--- src/rtl/registered_ripple_carry_adder.sv ---
// Registered ripple-carry adder: A + B + Cin through a bit-serial carry chain,
// with sum, unsigned carry (CF) and signed overflow (OF) captured one cycle
// after a qualified input. Baseline for the carry-lookahead comparison.
module registered_ripple_carry_adder #(
    parameter int unsigned DATA_WIDTH = 8
) (
    input  logic                  clk,
    input  logic                  rst,
    input  logic                  in_valid,
    input  logic [DATA_WIDTH-1:0] A,
    input  logic [DATA_WIDTH-1:0] B,
    input  logic                  Cin,
    output logic [DATA_WIDTH-1:0] S,
    output logic                  CF,
    output logic                  OF,
    output logic                  out_valid
);

    // c[i] is the carry into bit i; c[DATA_WIDTH] is the carry out of the MSB.
    logic [DATA_WIDTH:0]   c;
    logic [DATA_WIDTH-1:0] sum;
    logic                  cf;
    logic                  of;

    logic [DATA_WIDTH-1:0] s_q, s_d;
    logic                  cf_q, cf_d;
    logic                  of_q, of_d;
    logic                  valid_q, valid_d;

    // Ripple chain: each iteration is one full-adder cell fed by the previous carry.
    always_comb begin
        c    = '0;
        sum  = '0;
        c[0] = Cin;
        for (int unsigned i = 0; i < DATA_WIDTH; i++) begin
            sum[i]   = A[i] ^ B[i] ^ c[i];
            c[i+1]   = (A[i] & B[i]) | (c[i] & (A[i] ^ B[i]));
        end
    end

    // Flags from the top of the chain; for a 1-bit adder c[DATA_WIDTH-1] is Cin.
    always_comb begin
        cf = c[DATA_WIDTH];
        of = c[DATA_WIDTH] ^ c[DATA_WIDTH-1];
    end

    // Next state: load on a qualified edge, otherwise hold the last result.
    always_comb begin
        s_d     = s_q;
        cf_d    = cf_q;
        of_d    = of_q;
        valid_d = in_valid;
        if (in_valid) begin
            s_d  = sum;
            cf_d = cf;
            of_d = of;
        end
    end

    // Output register; reset clears everything, including a pending result.
    always_ff @(posedge clk or posedge rst) begin
        if (rst) begin
            s_q     <= '0;
            cf_q    <= 1'b0;
            of_q    <= 1'b0;
            valid_q <= 1'b0;
        end else begin
            s_q     <= s_d;
            cf_q    <= cf_d;
            of_q    <= of_d;
            valid_q <= valid_d;
        end
    end

    assign S         = s_q;
    assign CF        = cf_q;
    assign OF        = of_q;
    assign out_valid = valid_q;

endmodule

--- config.mk ---
export PLATFORM = asap7
export DESIGN_NAME = registered_ripple_carry_adder
export DESIGN_NICKNAME = d
export VERILOG_FILES = /design/src/rtl/registered_ripple_carry_adder.sv
export SDC_FILE = /design/constraint.sdc
export NUM_CORES = 1
export LEC_CHECK = 0
export BUFFER_PORTS_ARGS = -buffer_cell BUFx2_ASAP7_75t_R
export CELL_PAD_IN_SITES_DETAIL_PLACEMENT = 1
export CELL_PAD_IN_SITES_GLOBAL_PLACEMENT = 1
export CORE_MARGIN = 1
export CORE_UTILIZATION = 38
export CORNER = WC
export CTS_CLUSTER_SIZE = 30
export DETAILED_ROUTE_END_ITERATION = 16
export PLACE_DENSITY = 0.94
export SLEW_MARGIN = 20
export SYNTH_ARGS = -nofsm -noshare
export SYNTH_HDL_FRONTEND = slang
export SYNTH_SLANG_ARGS = --single-unit
--- constraint.sdc ---
# times in ps, capacitances in fF
create_clock -name clk -period 1739 [get_ports clk]
set_input_delay 173.9 -clock clk [delete_from_list [all_inputs] [get_ports clk]]
set_output_delay 173.9 -clock clk [all_outputs]
set_load 2 [all_outputs]
==> results of run 1 <==
[cells by family after synthesis]
| group | count (synthesis) |
|---|---|
| AO/OA/AOI/OAI | 9 |
| buffers and inverters | 27 |
| other | 1 |
| AND/OR/NAND/NOR | 13 |
| adder cells (fa/ha/maj) | 8 |
| flip-flops | 11 |
[sequential cells by signal, indices dropped and copies added, names as in the netlist]
register and count:
out_valid 1, OF 1, CF 1, S 8
[where the power goes]
group          switching (mW)  leakage (nW)  internal [mW]
logic                 0.00339          66.2        0.00306
clock network         0.00195          3.77        0.00181
registers            0.000288          28.3        0.00630
[synthesized netlist by cell type]
master       number
OR3x2             1
AND4x2            1
INVx1            24
BUFx6f            1
DFFASRHQNx1      11
INVx2             1
FAx1              8
OA21x2            9
BUFx2             1
AND4x1            1
NOR2x1            1
NAND2x1           9
TIEHIx1           1
[worst max path at each step]
stage          startpoint  endpoint  slack (ps)  depth (start not counted)
5_1_grt              B[0]      S[7]         968                         18
6_report             B[0]      S[7]        1000                         18
3_5_place_dp         B[0]      S[7]         927                         18
4_1_cts              B[0]      S[7]         994                         18
2_1_floorplan        B[0]      S[7]        1003                         17
3_3_place_gp         B[0]      S[7]         946                         18
[layout make-up]
type / count / area [µm²] / area share, %
flip-flops and latches: 11 / 4.17 / 32.0
multi-input cells: 30 / 3.75 / 28.7
repair buffers: 30 / 2.19 / 16.8
inverters: 25 / 1.11 / 8.50
well taps: 36 / 1.05 / 8.05
tie cells: 11 / 0.481 / 3.69
clock buffers: 4 / 0.292 / 2.24
[worst max-delay path: cells and delay by family]
| family | cells | cell delay [ps] |
|---|---|---|
| AOI/OAI and AO/OA | 1 | 37 |
| adders and majority gates | 8 | 328 |
| buffers and inverters | 8 | 212 |
| and+or+nand+nor | 1 | 17 |
[routing by layer]
metal | global-route usage, % | wire (µm) | up-vias
M1 | - | - | 249
M2 | 9.04 | 53 | 339
M3 | 9.25 | 82 | 52
M4 | 3.15 | 22 | 18
M5 | 4.52 | 23 | 0
M6 | 0 | 0 | 0
M7 | 0 | 0 | -
==> metrics.md, run 1 <==
| Metric | Value |
|---|---|
| VDD IR max | 0.000465 V |
| Crit. End Element | register |
| Post-synthesis adder-cell area fraction | 17.6% |
| # rows | 18 |
| Maxcap violations | 0 |
| First-pass DRT Iterations | 2 |
| Port Buffers | 30 |
| Flops & latches, synth | 11 |
| Clock tree buffer depth | 2 |
| Worst R2R Setup Slack | 1563 ps |
| Final hold vios | 0 |
| Antenna-violating nets left | 0 |
| Largest family of logic cells by synthesized area | adder cells |
| Worst Hold Class | reg -> reg |
| DP Worst Slack | 927 ps |
| RSZ-0062 raised after global routing | false |
| Average size of a mapped cell | about 0.13 µm² |
| DRC | 0 |
| Post-DP HPWL | around 160 µm |
| Top Ports | 31 |
| Hold WS | 104 ps |
| Final non-filler cell total | 147 |
| Post-CTS Resized | 0 |
| CTS buffer count | 3 |
| CP cell instances | BUFx2 > FAx1 > INVx1 > FAx1 > INVx1 > FAx1 > INVx1 > FAx1 > INVx1 > FAx1 > INVx1 > FAx1 > FAx1 > INVx2 > FAx1 > INVx1 > NAND2x1 > OA21x2 |
| Proportion of layout cells with a drive suffix above 1 | 41.4% |
| H-tree Lvls | 1 |
| Simple-Gate Fraction of Synth Area | between 10% and 20% |
| Global placer's final weighted congestion | around 0.49 |
| DR vias | 658 |
| Die width | 6.94 µm |
| Clock Latency Late Sink | 59 ps |
| Compound-Gate Fraction of Synth Area | 9.89% |
| Final setup margin | 1000 ps |
| Total power | approximately 0.017 mW |
| Antenna cells | 0 |
| Die Span Y | 6.94 µm |
| Worst hold start | CF |
| Slowest cell on crit path | FAx1 |
| CP max FO | 2 |
| Placed cells | 143 |
| Largest stage delay, worst path | between 50 and 60 ps |
| Cell Area, Placed | 12.7 µm² |
| Status | completed |
| Post-route clock skew | 0 ps |
| Initial core utilization | 38.9% |
| Wire length per cell | 1.24 µm |
| Crit path kind | in -> reg |
| Nets | 140 |
| Crit path DAT | 770 ps |
| Top cell by count, worst path | FAx1 |
| Area delta synth->final | 40.4% |
| Clk sinks | 11 |
| Hold buffer count at cts | 0 |
| Post-synth cell types | 13 |
| Final setup TNS | 0 ps |
| Clock transition at path regs | about 32 ps |
| Startpoint Class | primary input |
| Dominant cells by area after synthesis | DFFASRHQNx1 (45%), FAx1 (18%), INVx1 (11%) |
| Total track usage | ~5.2% |
| Synth Cell Area | 9.29 µm² |
| Core area | approximately 24 µm² |
| Yosys warning count | 1 |
| Worst EP required | ~1800 ps |
| Worst r2r src | OF |
| Final WL | 182 µm |
| Setup bufs post-CTS | 0 |
| Die area | 48.2 µm² |
| R2R Path End | OF |
| Synth area leader | DFFASRHQNx1 |
| Final non-filler cell area | around 13 µm² |
| Tmin final | between 700 and 800 ps |
| Pwr per Cell Area | 1300 nW/µm² |
| Seq/Total Area, Yosys | 44.9% |
| Hold EP | CF |
| First DRT Iteration DRCs | 25 |
| Vias in the first global route | 760 |
| Final Core Density | 54.6% |
| Most common cell after layout, fill and taps aside | BUFx2 |
| Via/cell ratio | around 4.5 |
| Yosys top cell area share | 44.9% |
| Worst hold stages | 2 |
| Worst-margin pin slew | 145 ps |
| Leakage | 98.3 nW |
| Fin crit share | 42.5% |
| Slew Viols, Final | 0 |
| XOR/XNOR share of the synthesized area | 0% |
| Max Freq | 1350 MHz |
| Slew HR | 54.7% |
| Congestion Overflow GR | 0 |
| Worst reg2reg path depth | 2 |
| CTS root buf | BUFx2 |
| Final setup viols | 0 |
| # fillers | 198 |
| Largest net degree at the start of global routing | 23 |
| First-pass GRT wire length | ~310 µm |
| Synth Instances | 69 |
| TritonCTS clock tree | built |
| Most frequent cells in the layout | BUFx2 (34), INVx1 (24), DFFASRHQNx1 (11), TIEHIx1 (11) |
Note: power is estimated with default switching activity, not from simulation.
==> run 2, diff against run 1 <==
--- a/config.mk
+++ b/config.mk
@@ -5,15 +5,16 @@
 export SDC_FILE = /design/constraint.sdc
 export NUM_CORES = 1
 export LEC_CHECK = 0
+export ABC_AREA = 1
 export BUFFER_PORTS_ARGS = -buffer_cell BUFx2_ASAP7_75t_R
 export CELL_PAD_IN_SITES_DETAIL_PLACEMENT = 1
 export CELL_PAD_IN_SITES_GLOBAL_PLACEMENT = 1
 export CORE_MARGIN = 1
-export CORE_UTILIZATION = 38
+export CORE_UTILIZATION = 36
 export CORNER = WC
 export CTS_CLUSTER_SIZE = 30
 export DETAILED_ROUTE_END_ITERATION = 16
-export PLACE_DENSITY = 0.94
+export PLACE_DENSITY = 0.89
 export SLEW_MARGIN = 20
 export SYNTH_ARGS = -nofsm -noshare
 export SYNTH_HDL_FRONTEND = slang
==> constraint.sdc (replaced) <==
# times in ps, capacitances in fF
create_clock -name clk -period 720 [get_ports clk]
set_input_delay 72 -clock clk [delete_from_list [all_inputs] [get_ports clk]]
set_output_delay 72 -clock clk [all_outputs]
set_load 2 [all_outputs]
==> run 2 against run 1 <==
Against the previous run: wire length is 2.7% lower; sequential share of layout area hardly changed; sequential power is 140% higher; critical path depth is 2 lower; register-to-register slack worse by 1000 ps; global-route usage is 0.38 points lower; final cell count is 1.4% lower; critical endpoint unchanged; largest cell class unchanged; largest power group unchanged.
==> metrics.md, run 2 <==
| Metric | Value |
|---|---|
| Final setup margin | 114 ps (-885 ps) |
| Largest family of logic cells by synthesized area | adder cells |
| # rows | 18 (unchanged) |
| Synth area leader | DFFASRHQNx1 |
| Congestion Overflow GR | 0 (unchanged) |
| Clock tree buffer depth | 2 (unchanged) |
| Antenna-violating nets left | 0 (unchanged) |
| Crit path DAT | 634 ps (-136 ps) |
| Worst Hold Class | in -> async |
| Crit. End Element | register |
| Core area | 24.7 µm² (+3.3%) |
| First-pass GRT wire length | 299 µm (-2.3%) |
| Clock Latency Late Sink | 57 ps (about the same) |
| Crit path kind | in -> reg |
| DP Worst Slack | 43.0 ps (-884 ps) |
| First DRT Iteration DRCs | 22 (-12%) |
| Post-route clock skew | 0 ps (unchanged) |
| Maxcap violations | 0 (unchanged) |
| # fillers | 187 (-5.6%) |
| Worst-margin pin slew | 145 ps (+0.286 ps) |
| Via/cell ratio | 4.37 (-2.5%) |
| VDD IR max | 0.00113 V (+140%) |
| M2 WL | 58 µm (+9.4%) |
| Seq/Total Area, Yosys | 43.9% (-0.97 points) |
| RSZ-0062 raised after global routing | false |
| Top Ports | 31 (unchanged) |
| Compound-Gate Fraction of Synth Area | 13.4% (+3.5 points) |
| Ys async rst share | 100% (unchanged) |
| TritonCTS clock tree | built |
| Final WL | 177 µm (-2.7%) |
| Antenna cells | 0 (unchanged) |
| Cell with the most instances after synthesis | INVx1 |
| Proportion of layout cells with a drive suffix above 1 | 41.3% (-0.16 points) |
| Post-CTS Resized | 0 (unchanged) |
| Pwr per Cell Area | 3100 nW/µm² (+140%) |
| Final non-filler cell area | 13.0 µm² (-0.11%) |
| Synth Cell Area | 9.49 µm² (+2.2%) |
| Clock transition at path regs | 33 ps (about the same) |
| Largest net degree at the start of global routing | 22 (-4.3%) |
| XOR/XNOR share of the synthesized area | 0% (unchanged) |
| Initial core utilization | 38.5% (-0.41 points) |
| Startpoint Class | primary input |
| Yosys warning count | 1 (unchanged) |
| Vias in the first global route | 716 (-5.8%) |
| Worst reg2reg path depth | 2 (unchanged) |
| Wire length per cell | 1.22 µm (-1.4%) |
| Largest stage delay, worst path | 59 ps (+2 ps) |
| Top cell by count, worst path | FAx1 |
| CP cell instances | BUFx2 > FAx1 > INVx1 > FAx1 > INVx1 > FAx1 > INVx1 > FAx1 > INVx1 > FAx1 > INVx1 > FAx1 > FAx1 > INVx2 > FAx1 > AO21x2 |
| Total track usage | 4.80% (-0.38 points) |
| DRC | 0 (unchanged) |
| Slew Viols, Final | 0 (unchanged) |
| CTS buffer count | 3 (unchanged) |
| Average size of a mapped cell | 0.142 µm² (+5.3%) |
| Most frequent cells in the layout | BUFx2 (34), INVx1 (21), DFFASRHQNx1 (11), TIEHIx1 (11), FAx1 (8) |
| Post-synth top flop | DFFASRHQNx1 |
| R2R Path End | OF |
| First-pass DRT Iterations | 2 (unchanged) |
| Most common cell after layout, fill and taps aside | BUFx2 |
| Final hold vios | 0 (unchanged) |
| Post-synth cell types | 14 (+1) |
| Die area | 50.9 µm² (+5.6%) |
| M3 Wirelength | 87 µm (+6.1%) |
| Simple-Gate Fraction of Synth Area | 10.1% (-2.7 points) |
| Global placer's final weighted congestion | 0.462 (-5.5%) |
| M4 Routed Length | 11 µm (-50%) |
| Flops & latches, synth | 11 (unchanged) |
| H-tree Lvls | 1 (unchanged) |
| Post-synth top cells | INVx1 (21), DFFASRHQNx1 (11), FAx1 (8) |
| Die width | 7.13 µm (+2.8%) |
| Slowest cell on crit path | FAx1 |
| CP max FO | 2 (unchanged) |
| Clk sinks | 11 (unchanged) |
| Synth Instances | 67 (-2.9%) |
| Port Buffers | 30 (unchanged) |
| Post-synthesis adder-cell area fraction | 17.2% (-0.38 points) |
| Tmin final | 606 ps |
| Hold WS | 44.0 ps (-60.1 ps) |
| Cell Area, Placed | 12.7 µm² (-0.11%) |
| Post-DP HPWL | 155 µm (-3.3%) |
| Family with the most delay on the worst path | adder cells |
| Yosys top cell area share | 43.9% (-0.97 points) |
| Number of flip-flops in the largest register | 8 (unchanged) |
| Final setup viols | 0 (unchanged) |
| Final setup TNS | 0 ps (unchanged) |
| Placed cells | 141 (-1.4%) |
| CTS root buf | BUFx2 |
| Worst r2r src | OF |
| Slew HR | 54.6% (-0.089 points) |
| Die Span Y | 7.13 µm (+2.8%) |
| DR vias | 633 (-3.8%) |
| CP startpoint | B[0] |
| Leakage | 97.7 nW (-0.54%) |
| Dominant cells by area after synthesis | DFFASRHQNx1 (44%), FAx1 (17%), INVx1 (9.7%) |
| Nets | 138 (-1.4%) |
| Final non-filler cell total | 145 (-1.4%) |
| Status | completed |
| CP Buf/Inv Count | 7 (-1) |
| Max Freq | between 1500 and 2000 MHz |
| Worst EP required | 749 ps (-1021 ps) |
| Worst R2R Setup Slack | 540 ps (-1023 ps) |
| Hold buffer count at cts | 0 (unchanged) |
| Setup bufs post-CTS | 0 (unchanged) |
| Area delta synth->final | 37.2% |
| Fin crit share | 84.1% |
-- run 2: routing by layer --
layer | part of all wire (%) | track usage, %
M2 | 33 | 8.96
M3 | 49 | 9.12
M4 | 6.2 | 0.993
M5 | 11 | 4.73
M6 | 0 | 0
M7 | 0 | 0
-- run 2: cells by family after synthesis --
logic type      count (synthesis)
flops                          11
fa+ha+maj                       8
buf+inv                        24
other cells                     1
compound gates                 12
simple gates                   11
-- run 2: worst max path at each step --
stage / to / cells past startpoint
floorplan: S[7] / 15
global placement: S[7] / 16
detailed placement: S[7] / 16
CTS: S[7] / 16
global route: S[7] / 16
finish: S[7] / 16
-- run 2: per-stage QoR --
stage	util (%)	power (mW)
2_1_floorplan	-	0.0270
3_3_place_gp	51.6	0.0317
3_5_place_dp	51.6	0.0320
4_1_cts	52.8	0.0411
5_1_grt	52.8	0.0422
6_report	52.8	0.0404
-- run 2: area by class of cell --
cell class / instances / area (µm²) / area share (%)
sequential: 11 / 4.17 / 32.0
multi-input combinational: 31 / 3.86 / 29.7
timing repair buffer: 30 / 2.19 / 16.8
tap: 36 / 1.05 / 8.06
inverter: 22 / 0.977 / 7.50
tie: 11 / 0.481 / 3.70
clock buffer: 4 / 0.292 / 2.24
-- run 2: report_power, final --
group	switching (mW)	internal (mW)	leakage, nW
combinational	0.00795	0.00736	66.3
clock	0.00458	0.00437	3.77
sequential	0.000933	0.0151	27.7
==> run 3, diff against run 2 <==
--- a/config.mk
+++ b/config.mk
@@ -5,7 +5,7 @@
 export SDC_FILE = /design/constraint.sdc
 export NUM_CORES = 1
 export LEC_CHECK = 0
-export ABC_AREA = 1
+export ABC_AREA = 0
 export BUFFER_PORTS_ARGS = -buffer_cell BUFx2_ASAP7_75t_R
 export CELL_PAD_IN_SITES_DETAIL_PLACEMENT = 1
 export CELL_PAD_IN_SITES_GLOBAL_PLACEMENT = 1
@@ -14,7 +14,7 @@
 export CORNER = WC
 export CTS_CLUSTER_SIZE = 30
 export DETAILED_ROUTE_END_ITERATION = 16
-export PLACE_DENSITY = 0.89
+export PLACE_DENSITY = 0.9
 export SLEW_MARGIN = 20
 export SYNTH_ARGS = -nofsm -noshare
 export SYNTH_HDL_FRONTEND = slang
==> constraint.sdc (replaced) <==
# times in ps, capacitances in fF
create_clock -name clk -period 560 [get_ports clk]
set_input_delay 56 -clock clk [delete_from_list [all_inputs] [get_ports clk]]
set_output_delay 56 -clock clk [all_outputs]
set_load 2 [all_outputs]
==> run 3 against run 2 <==
Against the previous run: the flow now finishes with violations (setup timing); die area fell by 1.5%; global-route usage is 0.59 points higher; critical endpoint unchanged; clock-buffer cell count did not move; clock skew unchanged; non-clock buffer count unchanged; largest cell class unchanged; critical path type unchanged; utilization increased by 2.0 points; total power rose by 31%.
==> metrics.md, run 3 (synthesis gave the netlist of run 1 again) <==
| Metric | Value |
|---|---|
| Status | finished with violations |
| Failing checks | setup timing |
| R2R Path End | OF |
| Top Ports | 31 (unchanged) |
| First-pass DRT Iterations | 2 (unchanged) |
| Post-DP HPWL | 167 µm (+7.3%) |
| Antenna cells | 0 (unchanged) |
| Proportion of layout cells with a drive suffix above 1 | 41.4% (+0.16 points) |
| Max Used Layer | M5 |
| M4 Routed Length | 17 µm (+55%) |
| Pwr per Cell Area | 3970 nW/µm² (+28%) |
| Worst r2r src | OF |
| Clock tree buffer depth | 2 (unchanged) |
| Worst-margin pin slew | 145 ps (+0.149 ps) |
| Worst reg2reg path depth | 2 (unchanged) |
| Total power | 0.0530 mW (+31%) |
| Tmin final | 629 ps |
| M3 Wirelength | 94 µm (+8.0%) |
| CTS buffer count | 3 (unchanged) |
| Area of the multi-input gates | 3.75 µm² (-3.0%) |
| M2 WL | 63 µm (+8.6%) |
| Maxcap violations | 0 (unchanged) |
| Slew HR | 54.6% (about the same) |
| First-pass GRT wire length | 335 µm (+12%) |
| Final setup viols | 4 (+4) |
| Die Span Y | 7.08 µm (-0.77%) |
| Fin crit share | 112% |
| Final Core Density | 54.8% (+2.0 points) |
| Worst Hold Class | in -> async |
| Nets | 140 (+1.4%) |
| Max Freq | 1590 MHz |
| DR vias | 683 (+7.9%) |
| Final hold vios | 0 (unchanged) |
| Sw Ratio | 33.4% (+0.066 points) |
| DRC | 0 (unchanged) |
| Most frequent cells in the layout | BUFx2 (31), INVx1 (24), DFFASRHQNx1 (11), TIEHIx1 (11) |
| Leakage | 107 nW (+9.2%) |
| Most common cell after layout, fill and taps aside | BUFx2 |
| Clock transition at path regs | 35 ps (+2 ps) |
| Slew Viols, Final | 0 (unchanged) |
| CP max FO | 2 (unchanged) |
| Die width | 7.08 µm (-0.77%) |
| Crit path DAT | 658 ps (+23 ps) |
| Global placer's final weighted congestion | 0.475 (+2.7%) |
| Number of flip-flops in the largest register | 8 (unchanged) |
| Antenna-violating nets left | 0 (unchanged) |
| Die area | 50.1 µm² (-1.5%) |
| CTS root buf | BUFx2 |
| Logic pwr share | 39.3% (+1.2 points) |
| P_sw | 0.0177 mW (+32%) |
| Area delta synth->final | 44.0% |
| Final setup margin | -68.5 ps (-183 ps) |
| Clk sinks | 11 (unchanged) |
| Final non-filler cell area | 13.4 µm² (+2.7%) |
| Area occupied by registers | 4.17 µm² (unchanged) |
| Seq pwr share | 38.6% (-1.1 points) |
| Initial core utilization | 38.1% (-0.43 points) |
| Cell Area, Placed | 12.7 µm² (+0.11%) |
| Final WL | 190 µm (+7.3%) |
| Crit. End Element | register |
| Core area | 24.4 µm² (-1.1%) |
| Largest net degree at the start of global routing | 23 (+4.5%) |
| # fillers | 199 (+6.4%) |
| Post-route clock skew | 0 ps (unchanged) |
| Wire length per cell | 1.29 µm (+5.9%) |
| VDD IR max | 0.00179 V (+58%) |
| Startpoint Class | primary input |
| H-tree Lvls | 1 (unchanged) |
| First DRT Iteration DRCs | 28 (+27%) |
| TritonCTS clock tree | built |
| Total track usage | 5.39% (+0.59 points) |
| Vias in the first global route | 753 (+5.2%) |
| Crit path kind | in -> reg |
| # rows | 18 (unchanged) |
| Congestion Overflow GR | 0 (unchanged) |
| Worst R2R Setup Slack | 383 ps (-157 ps) |
| Clock share of power | 22.1% (about the same) |
| P_int | 0.0352 mW (+31%) |
| Worst EP required | 589 ps (-160 ps) |
| Via/cell ratio | 4.65 (+6.4%) |
| Clock Latency Late Sink | 58 ps (about the same) |
| RSZ-0062 raised after global routing | true |
| Port Buffers | 30 (unchanged) |
## run 3: metrics by stage
stage          setup TNS [ps]  std cells  hold WS [ps]  worst slack [ps]
5_1_grt                  -235        147          30.5              -111
3_3_place_gp             -307        143          98.7              -124
4_1_cts                  -129        147          28.9             -78.7
2_1_floorplan           -77.3         79          37.1             -58.3
6_report                -87.8        147          25.6             -68.5
3_5_place_dp             -391        143           101              -142
## run 3: worst max path at each step
stage | slack [ps] | startpoint | depth (start not counted) | to
after floorplan | -58 | B[0] | 17 | S[7]
after global placement | -124 | B[0] | 18 | S[7]
after detailed placement | -142 | B[0] | 18 | S[7]
after CTS | -79 | B[0] | 18 | S[7]
after global routing | -111 | B[0] | 18 | S[7]
final | -69 | B[0] | 18 | S[7]
## run 3: layout make-up
cell class	count	share of cell area [%]
Tie cell	11	3.60
Inverter	25	8.29
Timing Repair Buffer	30	18.9
Tap cell	36	7.85
Multi-Input combinational cell	30	28.0
Sequential cell	11	31.2
Clock buffer	4	2.18
## run 3: what timing repair did
item | in CTS | in global routing
hold buffers | 0 | 0
gates cloned | 0 | 0
resized for setup | 9 | 1
endpoints found under the setup margin | 4 | 4
setup buffers | 0 | 0
## run 3: layer usage
layer	track usage, %	vias up
M2	10.6	367
M4	1.42	20
M5	3.33	0
M1	-	249
M3	11.1	47
M6	0	0
M7	0	-
## run 3: critical path: stages
cell	delay, ps
BUFx12f	20
FAx1	31
INVx1	26
FAx1	34
INVx1	27
FAx1	35
INVx1	27
FAx1	36
INVx1	30
FAx1	35
INVx1	27
FAx1	46
FAx1	56
INVx2	27
FAx1	64
INVx1	25
NAND2x1	18
OA21x2	37
## run 3: power by group through the flow
stage	sequential (mW)	combinational (mW)	clock [mW]
global route	0.0206	0.0221	0.0122
floorplan	0.0207	0.0139	0
detailed placement	0.0209	0.0205	0
CTS	0.0205	0.0211	0.0117
finish	0.0205	0.0208	0.0117
global placement	0.0208	0.0199	0
